$ cat config.mk
export PLATFORM = ihp-sg13g2
export DESIGN_NAME = float_to_fix
export DESIGN_NICKNAME = d
export VERILOG_FILES = /design/src/rtl/float_to_fix.sv
export SDC_FILE = /design/constraint.sdc
export NUM_CORES = 1
export LEC_CHECK = 0
export BUFFER_PORTS_ARGS = -buffer_cell sg13g2_buf_2
export CAP_MARGIN = 25
export CORE_MARGIN = 30
export CORE_UTILIZATION = 59
export DETAILED_ROUTE_END_ITERATION = 16
export PLACE_DENSITY = 0.82
export SKIP_LAST_GASP = 1
export SLEW_MARGIN = 15
export SYNTH_ARGS = -nofsm -noshare
export SYNTH_HDL_FRONTEND = slang
export SYNTH_SLANG_ARGS = --single-unit
$ cat constraint.sdc
create_clock -name clk -period 1.8 [get_ports clk]
set_input_delay 0.27 -clock clk [delete_from_list [all_inputs] [get_ports clk]]
set_output_delay 0.27 -clock clk [all_outputs]
set_load 0.01 [all_outputs]
$ cat src/rtl/float_to_fix.sv
// IEEE-754 single precision to signed Q(OUT_W-FRAC).FRAC converter.
// Round-half-away-from-zero, saturating, NaN flagged; result 3 edges after acceptance.
module float_to_fix #(
   parameter int OUT_W = 24,
   parameter int FRAC  = 8
) (
   input  logic             clk,
   input  logic             rst_n,
   input  logic             in_valid,
   input  logic [31:0]      in_data,
   output logic             out_valid,
   output logic [OUT_W-1:0] out_data,
   output logic             ovf,
   output logic             nan
);

   // One spare bit above OUT_W so the most-negative magnitude survives to the sign stage.
   localparam int MAG_W = OUT_W + 1;
   localparam logic signed [10:0] BIAS_S    = 11'sd150 - $signed(11'(FRAC));
   localparam logic signed [10:0] OVF_SHIFT = $signed(11'(OUT_W - 23));
   localparam logic [MAG_W-1:0]   POS_MAX   = {2'b00, {(OUT_W-1){1'b1}}};
   localparam logic [MAG_W-1:0]   NEG_MAG   = {2'b01, {(OUT_W-1){1'b0}}};
   localparam logic [OUT_W-1:0]   SAT_POS   = {1'b0, {(OUT_W-1){1'b1}}};
   localparam logic [OUT_W-1:0]   SAT_NEG   = {1'b1, {(OUT_W-1){1'b0}}};

   logic             s1_valid_r, s1_sign_r, s1_zero_r, s1_inf_r, s1_nan_r;
   logic [7:0]       s1_exp_r;
   logic [23:0]      s1_mant_r;

   logic signed [10:0] shift_s, neg_s;
   logic [MAG_W-1:0]   lmag_s, mag_s;
   logic [24:0]        rv_s;
   logic               guard_s, ovf_s;

   logic             s2_valid_r, s2_sign_r, s2_guard_r, s2_ovf_r, s2_nan_r;
   logic [MAG_W-1:0] s2_mag_r;

   logic             s3_valid_r, s3_sign_r, s3_ovf_r, s3_nan_r;
   logic [MAG_W-1:0] s3_mag_r;

   logic             sat_s;
   logic [OUT_W-1:0] data_s;

   // Stage 1: unpack fields and classify the operand.
   always_ff @(posedge clk or negedge rst_n) begin
      if (!rst_n) begin
         s1_valid_r <= 1'b0;
         s1_sign_r  <= 1'b0;
         s1_exp_r   <= 8'd0;
         s1_mant_r  <= 24'd0;
         s1_zero_r  <= 1'b0;
         s1_inf_r   <= 1'b0;
         s1_nan_r   <= 1'b0;
      end else begin
         s1_valid_r <= in_valid;
         s1_sign_r  <= in_data[31];
         s1_exp_r   <= in_data[30:23];
         s1_mant_r  <= {1'b1, in_data[22:0]};
         s1_zero_r  <= (in_data[30:23] == 8'd0);
         s1_inf_r   <= (in_data[30:23] == 8'hFF) && (in_data[22:0] == 23'd0);
         s1_nan_r   <= (in_data[30:23] == 8'hFF) && (in_data[22:0] != 23'd0);
      end
   end

   assign shift_s = $signed({3'b000, s1_exp_r}) - BIAS_S;
   assign neg_s   = -shift_s;
   assign lmag_s  = {{(MAG_W-24){1'b0}}, s1_mant_r} << shift_s[7:0];
   assign rv_s    = {s1_mant_r, 1'b0} >> neg_s[7:0];

   // Stage 2 alignment: the hidden bit lands at 23+shift, so overflow is a pure shift compare.
   always_comb begin
      mag_s   = '0;
      guard_s = 1'b0;
      ovf_s   = 1'b0;
      if (s1_zero_r || s1_nan_r) begin
         mag_s = '0;
      end else if (s1_inf_r) begin
         ovf_s = 1'b1;
      end else if (!shift_s[10]) begin
         if (shift_s >= OVF_SHIFT) begin
            ovf_s = 1'b1;
         end else begin
            mag_s = lmag_s;
         end
      end else if (neg_s >= 11'sd25) begin
         mag_s = '0;
      end else begin
         mag_s   = {{(MAG_W-24){1'b0}}, rv_s[24:1]};
         guard_s = rv_s[0];
      end
   end

   // Stage 2 registers.
   always_ff @(posedge clk or negedge rst_n) begin
      if (!rst_n) begin
         s2_valid_r <= 1'b0;
         s2_sign_r  <= 1'b0;
         s2_mag_r   <= '0;
         s2_guard_r <= 1'b0;
         s2_ovf_r   <= 1'b0;
         s2_nan_r   <= 1'b0;
      end else begin
         s2_valid_r <= s1_valid_r;
         s2_sign_r  <= s1_sign_r;
         s2_mag_r   <= mag_s;
         s2_guard_r <= guard_s;
         s2_ovf_r   <= ovf_s;
         s2_nan_r   <= s1_nan_r;
      end
   end

   // Stage 3: round the magnitude; cannot wrap since an unflagged magnitude is below 2^OUT_W.
   always_ff @(posedge clk or negedge rst_n) begin
      if (!rst_n) begin
         s3_valid_r <= 1'b0;
         s3_sign_r  <= 1'b0;
         s3_mag_r   <= '0;
         s3_ovf_r   <= 1'b0;
         s3_nan_r   <= 1'b0;
      end else begin
         s3_valid_r <= s2_valid_r;
         s3_sign_r  <= s2_sign_r;
         s3_mag_r   <= s2_mag_r + {{(MAG_W-1){1'b0}}, s2_guard_r};
         s3_ovf_r   <= s2_ovf_r;
         s3_nan_r   <= s2_nan_r;
      end
   end

   // Saturate per sign, then negate; a negative magnitude of exactly 2^(OUT_W-1) is representable.
   always_comb begin
      sat_s  = 1'b0;
      data_s = '0;
      if (s3_nan_r) begin
         sat_s  = 1'b0;
         data_s = '0;
      end else if (s3_ovf_r || (s3_sign_r ? (s3_mag_r > NEG_MAG) : (s3_mag_r > POS_MAX))) begin
         sat_s  = 1'b1;
         data_s = s3_sign_r ? SAT_NEG : SAT_POS;
      end else if (s3_sign_r) begin
         data_s = -s3_mag_r[OUT_W-1:0];
      end else begin
         data_s = s3_mag_r[OUT_W-1:0];
      end
   end

   // Output registers hold their last result while no operand exits.
   always_ff @(posedge clk or negedge rst_n) begin
      if (!rst_n) begin
         out_valid <= 1'b0;
         out_data  <= '0;
         ovf       <= 1'b0;
         nan       <= 1'b0;
      end else begin
         out_valid <= s3_valid_r;
         if (s3_valid_r) begin
            out_data <= data_s;
            ovf      <= sat_s;
            nan      <= s3_nan_r;
         end else begin
            out_data <= out_data;
            ovf      <= ovf;
            nan      <= nan;
         end
      end
   end

endmodule

* Yosys cells after proc, flatten, opt, wreduce, memory -nomap -nowiden
Index checks and enable logic that the tools add are counted.
** Storage, ports and cells
- Input bits :: 35
- Word-level logic and storage cells :: 60
- Bits in registers :: 123
- Output and inout bits :: 27
** Cells by class
- Shifts and indexed selects :: 2
- Magnitude comparators :: 4
- $add $sub $neg :: 4
- Multiplexer cells :: 20
- Eq/ne operators :: 1
- Reductions and logical operators :: 7
** Operators with widths (count)
- two-way mux 24 bit :: 5
- two-way mux 25 bit :: 4
- adder 25 x 1 -> 25 bit :: 1
- greater-than comparator 25 x 23 -> 1 bit (second input constant) :: 1
- greater-than comparator 25 x 24 -> 1 bit (second input constant) :: 1
- << shifter 24 x 8 -> 25 bit :: 1
- >> shifter 25 x 8 -> 25 bit :: 1
- negation 24 bit :: 1
- zero test 23 bit :: 1
- nonzero test 23 bit :: 1
- >= comparator 11 x 6 -> 1 bit (second input constant) :: 1
- two-way mux 1 bit :: 11
- negation 9 -> 11 bit :: 1
- >= comparator 9 x 2 -> 1 bit (second input constant) :: 1
- subtractor 8 x 8 -> 9 bit (second input constant) :: 1
- == test 8 bit (second input constant) :: 1
- zero test 8 bit :: 1
- logical AND 1 bit :: 2
- logical OR 1 bit :: 2

* Depth between registers and ports, before layout
Gate-level depths: netlist of run 1.
- Word-level depth :: 7
- Mapped depth :: 9
- Mapped depth without buffers :: 6

* Worst setup path after synthesis of run 1
Ideal clock, no wire load.
- Path kind :: reg-to-reg
- Start point :: register s3_mag_r[0]
- End point :: register out_data[8]
- Required time :: 1.681 ns
- Setup time :: 0.119 ns
- Clock period less this slack :: 1.505 ns
- Setup slack :: 0.295 ns
- Arrival :: 1.386 ns
- Stages on the path, launching flop included :: 9
- Buffers on the path :: 2
- Cell sequence :: dfrbpq_1 or4_1 buf_4 nor4_2 nand4_1 and2_1 buf_4 a221oi_1 mux2_1
** Between the ends
- Word-level cells in the longest chain between the ends :: 5
- Elaborated cells on any way between the ends :: 8
- Classes of those cells :: 1 x add/sub; 2 x order compare; 4 x mux; 1 x reduce/logical
** Ends and longest elaborated chain
- from (decl) :: RTL line 39 : logic [MAG_W-1:0] s3_mag_r;
- from (signal assigned) :: RTL line 123 : s3_mag_r <= s2_mag_r + {{(MAG_W-1){1'b0}}, s2_guard_r};
- greater-than comparator 25 x 23 -> 1 bit / greater-than comparator 25 x 24 -> 1 bit (equally long branches) :: RTL line 136 : end else if (s3_ovf_r || (s3_sign_r ? (s3_mag_r > NEG_MAG) : (s3_mag_r > POS_MAX))) begin
- two-way mux 1 bit :: RTL line 136
- logical OR 1 bit :: RTL line 136
- two-way mux 24 bit (*) :: RTL line 136
- two-way mux 24 bit (*) :: RTL line 133 : if (s3_nan_r) begin
- to (signal assigned) :: RTL line 156 : out_data <= data_s;
- to (signal assigned) :: RTL line 160 : out_data <= out_data;
- to (decl) :: RTL line 12 : output logic [OUT_W-1:0] out_data,
Every way passes the cells marked *; elsewhere a longest branch is shown, timed or not.
A chain may end at the register's enable or synchronous reset.

* Worst setup path in the final report of run 1
- Start point :: register s1_exp_r[0]
- End point :: register s2_mag_r[3]
** Between the ends
- Word-level cells in the longest chain between the ends :: 7
- Elaborated cells on any way between the ends :: 11
- Classes of those cells :: 2 x add/sub; 2 x order compare; 2 x shift; 5 x mux
** Ends and longest elaborated chain
- from (decl) :: RTL line 27 : logic [7:0] s1_exp_r;
- from (signal assigned) :: RTL line 57 : s1_exp_r <= in_data[30:23];
- subtractor 8 x 8 -> 9 bit (*) :: RTL line 65 : assign shift_s = $signed({3'b000, s1_exp_r}) - BIAS_S;
- negation 9 -> 11 bit :: RTL line 66 : assign neg_s = -shift_s;
- >= comparator 11 x 6 -> 1 bit / >> shifter 25 x 8 -> 25 bit (equally long branches) :: RTL line 85, 68
- two-way mux 24 bit :: RTL line 85 : end else if (neg_s >= 11'sd25) begin
- two-way mux 25 bit (*) :: RTL line 79 : end else if (!shift_s[10]) begin
- two-way mux 25 bit (*) :: RTL line 77 : end else if (s1_inf_r) begin
- two-way mux 25 bit (*) :: RTL line 75 : if (s1_zero_r || s1_nan_r) begin
- net mag_s[3] :: RTL line 31 : logic [MAG_W-1:0] lmag_s, mag_s;
- to (signal assigned) :: RTL line 105 : s2_mag_r <= mag_s;
- to (decl) :: RTL line 36 : logic [MAG_W-1:0] s2_mag_r;
Mark *: on every way through the listed nets, which the timed path passes. The rest lies on a longest branch.

==> results.cfg, run 1 <==
[grt]
antenna_found_initial = 0
grt_pass1_vias = 5375
grt_start_max_net_pins = 17
grt_overflow = 0
grtUsageTotal = 0.0825
grt_pass1_wl_um = 37700

[final_layout]
areaGrowthSynthToFinish_pct = 23.3
drive_above_1_share = 0.161
final_util = 0.748
nets = 806
antenna_cells = 0
fin_area_mm2 = 0.0142
multiInputGateArea_mm2 = 0.00503
fillers = 723
regArea_mm2 = 0.00598

[floorplan]
io_pins = 62
die_area_mm2 = 0.0398
initial_core_util = 0.606
row_count = 36
core_area_mm2 = 0.0189
dieWidth_um = 200
taps = 0
die_h_um = 200

[routing]
wl_um = 24300
drtPass1Iterations = 5
vias = 5627
avgViaCountPerCell = 7.26
wl_per_cell_um = 31.4
drc = 0
first_iter_violations = 586
drtAntennaViolNets = 0

[placed_design]
gp_congestion = 0.572
buffer_ports.inserted = 61
dpl.hpwl_um = 16300
placed_area_mm2 = 0.0121

[power]
p_sw_mw = 1.54
p_seq_frac = 0.468
p_comb_frac = 0.093
cellLeakagePower_nw = 428
intPower_mw = 6.86
power_frac_clock = 0.439
irDropWorstVdd_mv = 8.66
power.density_mw_per_mm2 = 594
switching_share = 0.184

[setup_path]
crit_path_end = s2_mag_r[3]
arrival_ns = 1.92
critPathLaunch = s1_exp_r[0]
reg2reg_to = s2_mag_r[3]
rr_worst_depth = 7
timing.rr.start = s1_exp_r[0]
path_class = register to register
crit_path_max_fanout = 8
endpoint_kind = register
critPathLaunchType = register
cp.required_ns = 2.02
r2r_setup_slack_ns = 0.10

[cts]
path_clk_slew_ns = 0.02
numClockSinks = 122
cts_buffers = 49
cts_setup_buffers = 0
clockBufferDepth = 3
cts_max_level = 5
insertion_delay_ns = 0.36
cts_tree = built
root_buffer = buf_8

[synth]
ys_warn_count = 1
synth_top_flop_cell = dfrbpq_1
mappedNetlistArea_mm2 = 0.0115
synth-seq-cells = 122
synth-seq-area-share = 0.520
syn_nets = 642
synthDistinctLibCells = 38
synth.avg_cell_area_um2 = 18.9
postSynthCellCount = 607

[min_path]
hold_depth = 1
hp-class = input pin to register

[sta]
slew_viol_final = 0
max_slew_margin = 0.857
finalClockSkew_ns = 0.00631
rsz0062_at_grt = no
setup_viol = 0
finalHoldViolCount = 0
tightest_slew_ns = 0.359
max_freq_mhz = 588
setup_tns_ns = 0
finalCritPeriodShare = 0.944
min_period_ns = 1.70
drv_fanout = 1

[run_status]
status = finished, violations left
violations = fanout limit

[run]
maxCapViolations = 0
## worst min path at each step
stage / to / slack, ns / from
2_1_floorplan: s2_sign_r / 0.18 / s1_sign_r
3_3_place_gp: s3_valid_r / 0.18 / s2_valid_r
3_5_place_dp: s3_valid_r / 0.18 / s2_valid_r
4_1_cts: s1_mant_r[11] / 0.00002 / in_data[11]
5_1_grt: s1_mant_r[11] / 0.005 / in_data[11]
6_report: s1_mant_r[11] / 0.02 / in_data[11]
## Yosys cell counts, types with 14 or more instances
cell type	n	area (um2)
nand4_1	26	283
mux2_1	30	544
inv_1	14	76.2
nand3_1	33	299
nor2_1	36	261
nor2b_1	16	145
a21oi_1	27	245
nand2_1	46	334
nor3_1	21	191
mux4_1	19	724
buf_1	29	210
and2_1	18	163
o21ai_1	37	336
a22oi_1	14	152
xnor2_1	22	319
a21o_1	14	178
dfrbpq_1	122	5980
## cells in the final DEF, fill, tap and decap left out, drive strengths merged
cell / instances
a21oi: 27
nand2: 47
inv: 21
nor4: 14
mux4: 19
or4: 5
nand4: 26
or3: 2
nor3: 21
a221oi: 6
dlygate4sd3: 32
and4: 5
mux2: 31
nor2b: 16
and3: 4
dfrbpq: 122
nand3b: 4
nand2b: 10
nor2: 38
a22oi: 14
o21ai: 37
nand3: 33
tiehi: 1
or2: 7
xor2: 8
buf: 171
and2: 18
a21o: 14
xnor2: 22
## worst max-delay path, stage by stage, from the launching register on
cell and delay, ns:
dfrbpq_1 0.26, buf_1 0.28, buf_2 0.28, mux4_1 0.31, a22oi_1 0.13, nor2_1 0.08, a221oi_1 0.17, a21oi_1 0.06
## cells by family (layout without fill, tap and decap cells)
kind of cell	Yosys count	count (layout)	synth area share
mux	50	50	0.112
other cells	1	1	0.000632
simple gates	250	250	0.201
xor+xnor	30	30	0.0379
flops	122	122	0.520
compound gates	98	98	0.0869
buf+inv	56	224	0.0412
## repair_timing
item                       4_1_cts  5_1_grt
hold buffers                    32        0
gates resized for setup          0        1
setup endpoints to repair        0        1
hold endpoints to repair        32        0
## power groups by stage
stage | sequential [mW] | clock (mW) | combinational [mW]
2_1_floorplan | 3.95 | 0 | 0.473
3_3_place_gp | 3.95 | 0 | 0.703
3_5_place_dp | 3.96 | 0 | 0.720
4_1_cts | 3.93 | 3.70 | 0.769
5_1_grt | 3.95 | 3.87 | 0.849
6_report | 3.94 | 3.69 | 0.784
## layout make-up
class | instances | share of cell area
multi-input combinational | 428 | 0.355
inverter | 15 | 0.00615
sequential | 122 | 0.422
timing repair buffer | 154 | 0.108
clock buffer | 49 | 0.106
clock inverter | 6 | 0.00231
tie | 1 | 0.000512
## sequential cells by signal (all words and copies together), names as in the netlist, 8 cells and up
signal / count
s1_exp_r: 8
s3_mag_r: 25
s2_mag_r: 24
s1_mant_r: 24
out_data: 24
## per-stage QoR
stage          instances  hold slack, ns  power (mW)  setup slack, ns
6_report             775          0.0233        8.41            0.100
5_1_grt              775         0.00457        8.66           0.0141
4_1_cts              775       0.0000168        8.40            0.134
3_5_place_dp         688           0.184        4.68            0.182
3_3_place_gp         688           0.184        4.65            0.276
2_1_floorplan        607           0.184        4.42            0.295
## per-layer routing
| layer | track usage | share of wire | routed length [um] | vias to the layer above |
|---|---|---|---|---|
| Metal1 | - | - | - | 2636 |
| Metal2 | 0.233 | 0.55 | 13400 | 2682 |
| Metal3 | 0.107 | 0.36 | 8860 | 307 |
| Metal4 | 0.00457 | 0.081 | 1970 | 2 |
| Metal5 | 0 | 0.00082 | 20 | - |
Note: power is estimated with default switching activity, not from simulation.
==> run 2: changes to the inputs <==
- CTS_CLUSTER_SIZE: unset -> 7
- HOLD_SLACK_MARGIN: unset -> 0.03
- REMOVE_ABC_BUFFERS: unset -> 1
==> run 2 against run 1 <==
Effect of this change: the run still ends with fanout limit unresolved; final cell count unchanged; hold slack improved by 0.095 ns; highest routed layer unchanged; global-route usage decreased by 0.74 points; sequential share of layout area about the same; maximum frequency increased by 3.6%; count of clock-buffer cells in the layout unchanged; clock skew about the same; largest cell class unchanged; design area increased by 0.10%; critical path depth unchanged; die area unchanged; utilization increased by 0.077 points; flip-flop and latch count unchanged.
==> results.cfg, run 2 (same netlist as run 1, synthesis figures left out) <==
[final_layout]
drive_above_1_share = 0.157
multiInputGateArea_mm2 = 0.00503
regMostFlops = s3_mag_r
nets = 806
layout_commonest_cell = dfrbpq_1
areaGrowthSynthToFinish_pct = 23.5
largest_reg_flops = 25
final_cell_mix = dfrbpq_1, buf_2, buf_1, nand2_1, o21ai_1
antenna_cells = 0
regArea_mm2 = 0.00598
fin_area_mm2 = 0.0142
fillers = 746

[setup_path]
critPathLaunchType = register
cpMostUsedCell = nand4_1
path_cells = or4_1 -> nor4_2 -> nand4_1 -> nand2_2 -> buf_1 -> nand4_1 -> nand4_1
critPathLaunch = s3_mag_r[0]
timing.critical_path.buf_inv = 1
arrival_ns = 1.88
critPathSlowestCell = or4_1
crit_path_max_fanout = 8
timing.rr.start = s3_mag_r[0]
cp.required_ns = 2.03
slowest_delay_ns = 0.30
path_class = register to register
endpoint_kind = register
critical-path-top-delay-family = simple AND/OR/NAND/NOR gates

[floorplan]
die_area_mm2 = 0.0398
taps = 0
dieWidth_um = 200
core_area_mm2 = 0.0189
row_count = 36
io_pins = 62
initial_core_util = 0.606
die_h_um = 200

[routing]
wl_um = 22300
avgViaCountPerCell = 7.03
wl_per_cell_um = 28.7
drtAntennaViolNets = 0
vias = 5450
first_iter_violations = 428
drc = 0
drtPass1Iterations = 5

[cts]
cts_max_level = 5
insertion_delay_ns = 0.36
cts_setup_buffers = 0
numClockSinks = 122
cts_buffers = 49
path_clk_slew_ns = 0.02
clockBufferDepth = 3
cts_resized = 0
root_buffer = buf_8
cts_tree = built

[power]
power_frac_clock = 0.439
intPower_mw = 6.86
power_mw = 8.38
cellLeakagePower_nw = 423
irDropWorstVdd_mv = 5.71
power.density_mw_per_mm2 = 591
switching_share = 0.181
p_comb_frac = 0.093
p_sw_mw = 1.52
p_seq_frac = 0.469

[sta]
slew_viol_final = 0
max_freq_mhz = 610
tightest_slew_ns = 0.346
finalCritPeriodShare = 0.911
finalHoldViolCount = 0
rsz0062_at_grt = no
max_slew_margin = 0.862
min_period_ns = 1.64
drv_fanout = 1
finalClockSkew_ns = 0.00670
setup_viol = 0
hold_slack_ns = 0.118

[min_path]
hp-class = input pin to asynchronous set/reset pin

[grt]
grt_overflow = 0
grt_pass1_wl_um = 34900
grt_pass1_vias = 5217
grt_start_max_net_pins = 17
antenna_found_initial = 0
grtUsageTotal = 0.0751

[placed_design]
gp_congestion = 0.571
buffer_ports.inserted = 61
dpl.hpwl_um = 15800
placed_area_mm2 = 0.0121

[run_status]
violations = fanout limit
status = finished, violations left

[run]
maxCapViolations = 0
==> run 2: cell count changes in the layout (fill, tap and decap cells not counted) <==
cell,before,now
buf_2,67,62
buf_1,55,57
buf_4,0,2
dlygate4sd3_1,32,33
==> run 2: area by class of cell <==
class,count,area share
Multi-Input combinational cell,428,0.354
Timing Repair Buffer,154,0.109
Inverter,15,0.00614
Sequential cell,122,0.422
Clock buffer,49,0.106
Tie cell,1,0.000512
Clock inverter,6,0.00230
==> run 2: what timing repair did <==
item,4_1_cts,5_1_grt
hold buffers,33,0
hold endpoints to repair,33,0
setup endpoints to repair,0,0
==> run 2: power by group through the flow <==
stage	Combinational [mW]	Sequential, mW	Clock (mW)
2_1_floorplan	0.422	3.97	0
3_3_place_gp	0.699	3.94	0
6_report	0.777	3.93	3.68
3_5_place_dp	0.718	3.95	0
5_1_grt	0.845	3.94	3.86
4_1_cts	0.772	3.93	3.71
==> run 2: worst register-to-register path, stage by stage, from the launching register on <==
cell      delay [ns]
dfrbpq_1        0.19
or4_1           0.30
nor4_2          0.18
nand4_1         0.26
nand2_2         0.16
buf_1           0.20
nand4_1         0.15
nand4_1         0.07
==> run 2: per-layer routing <==
metal | routed length (um) | track usage | vias to the layer above
Metal5 | 1 | 0 | -
Metal1 | - | - | 2643
Metal4 | 1990 | 0.00658 | 2
Metal3 | 8430 | 0.0994 | 314
Metal2 | 11800 | 0.207 | 2491
==> run 2: worst paths after layout <==
kind / cells after the start / to / slack [ns]
worst max-delay path: 7 / out_data[5] / 0.16
worst min-delay path: 1 / s1_exp_r[2] / 0.12
worst max register to register: 7 / out_data[5] / 0.16
worst min register to register: 0 / s3_sign_r / 0.19
max in group asynchronous: 3 / out_data[12] / 1.14
min in group clk: 0 / s3_sign_r / 0.19
==> run 2: metrics by stage <==
step / TNS, ns / instances / util / setup WS (ns)
after floorplan: -13.74 / 566 / - / -0.690
after global placement: 0 / 687 / 0.639 / 0.275
after detailed placement: 0 / 687 / 0.639 / 0.211
after CTS: 0 / 775 / 0.748 / 0.178
after global routing: 0 / 775 / 0.748 / 0.00607
final: 0 / 775 / 0.748 / 0.160
==> run 3: changes to the inputs <==
- RECOVER_POWER: unset -> 50
- SKIP_LAST_GASP: 1 -> unset
==> run 3 against run 2 <==
Effect of this change: final cell count stayed put; highest routed layer unchanged; flip-flop and latch count unchanged; wire length is essentially flat; the flow still finishes with violations (fanout limit); largest power group unchanged; register-to-register slack barely moved; critical endpoint is now out_data[0].
==> results.cfg, run 3 (same netlist as run 1, synthesis figures left out) <==
[run_status]
status = finished, violations left
violations = fanout limit

[power]
cellLeakagePower_nw = 422
p_sw_mw = 1.52
irDropWorstVdd_mv = 5.71
power_mw = 8.38
power.density_mw_per_mm2 = 593
p_seq_frac = 0.469
p_comb_frac = 0.092
power_frac_clock = 0.439
intPower_mw = 6.86
switching_share = 0.182

[sta]
setup_viol = 0
max_freq_mhz = 611
setup_tns_ns = 0
slew_viol_final = 0
min_period_ns = 1.64
rsz0062_at_grt = no
finalClockSkew_ns = 0.00730
finalCritPeriodShare = 0.910
max_slew_margin = 0.864
drv_fanout = 1
tightest_slew_ns = 0.342
finalHoldViolCount = 0

[floorplan]
dieWidth_um = 200
row_count = 36
io_pins = 62
initial_core_util = 0.606
die_area_mm2 = 0.0398
core_area_mm2 = 0.0189
die_h_um = 200
taps = 0

[final_layout]
final_cell_mix = dfrbpq_1, buf_1, nand2_1, o21ai_1
antenna_cells = 0
nets = 806
layout_commonest_cell = dfrbpq_1
areaGrowthSynthToFinish_pct = 23.1
drive_above_1_share = 0.124
stdcell_count = 775
largest_reg_flops = 25
regMostFlops = s3_mag_r

[grt]
grtUsageTotal = 0.0751
top_usage_layer = Metal2
grt_pass1_vias = 5217
use_metal3 = 0.0994
grt_overflow = 0
use_metal2 = 0.207
grt_pass1_wl_um = 34900
grt_start_max_net_pins = 17
antenna_found_initial = 0
grt.metal4_usage = 0.00658

[placed_design]
dpl.hpwl_um = 15800
place_inst = 687
gp_congestion = 0.571
buffer_ports.inserted = 61

[cts]
cts_resized = 0
cts_hold_buffers = 33
insertion_delay_ns = 0.36
cts_tree = built
cts_setup_buffers = 0
root_buffer = buf_8
clockBufferDepth = 3
cts_buffers = 49
path_clk_slew_ns = 0.02
cts_max_level = 5
numClockSinks = 122

[setup_path]
critical-path-top-delay-family = simple AND/OR/NAND/NOR gates
slowest_delay_ns = 0.32
cp.required_ns = 2.05
r2r_setup_slack_ns = 0.16
rr_worst_depth = 7
crit_cells = 7
critPathLaunch = s3_mag_r[17]
arrival_ns = 1.88
crit_path_max_fanout = 8
path_cells = nor4_1 -> and2_1 -> nand4_1 -> nand2_2 -> buf_1 -> a21oi_1 -> a21o_1
path_class = register to register
endpoint_kind = register
critPathLaunchType = register
timing.critical_path.buf_inv = 1
critPathSlowestCell = nor4_1
timing.rr.start = s3_mag_r[17]
reg2reg_to = out_data[0]

[routing]
wl_per_cell_um = 28.7
drtPass1Iterations = 5
drtAntennaViolNets = 0
vias = 5450
avgViaCountPerCell = 7.03
drc = 0
first_iter_violations = 397
wl_um = 22300

[min_path]
hp-class = input pin to asynchronous set/reset pin

[run]
maxCapViolations = 0
run 3: worst max path at each step:
stage                         to
global route        s2_mag_r[15]
floorplan             s2_guard_r
detailed placement   out_data[5]
CTS                  out_data[0]
global placement     out_data[5]
finish               out_data[0]
run 3: power groups by stage:
stage | sequential [mW] | clock (mW) | combinational, mW
2_1_floorplan | 3.97 | 0 | 0.422
3_3_place_gp | 3.94 | 0 | 0.699
3_5_place_dp | 3.95 | 0 | 0.718
4_1_cts | 3.93 | 3.71 | 0.772
5_1_grt | 3.94 | 3.86 | 0.839
6_report | 3.93 | 3.68 | 0.771
run 3: stage by stage:
stage / worst slack (ns) / hold slack (ns) / cell area [um2] / util
4_1_cts: 0.178 / 0.106 / 14200 / 0.748
5_1_grt: 0.00607 / 0.160 / 14100 / 0.746
3_5_place_dp: 0.211 / 0.184 / 12100 / 0.639
6_report: 0.163 / 0.176 / 14100 / 0.746
3_3_place_gp: 0.275 / 0.186 / 12100 / 0.639
2_1_floorplan: -0.690 / 0.184 / 11100 / -
run 3: area by class of cell:
| type | count | area (um2) |
|---|---|---|
| inverter | 15 | 87.1 |
| tie | 1 | 7.26 |
| timing repair buffer | 154 | 1500 |
| fill | 763 | 4810 |
| sequential | 122 | 5980 |
| clock inverter | 6 | 32.7 |
| clock buffer | 49 | 1500 |
| multi-input combinational | 428 | 5030 |
run 3: per-layer routing:
| layer | up-vias | routed length [um] |
|---|---|---|
| Metal5 | - | 11 |
| Metal4 | 2 | 1830 |
| Metal3 | 307 | 8440 |
| Metal2 | 2497 | 12000 |
| Metal1 | 2644 | - |
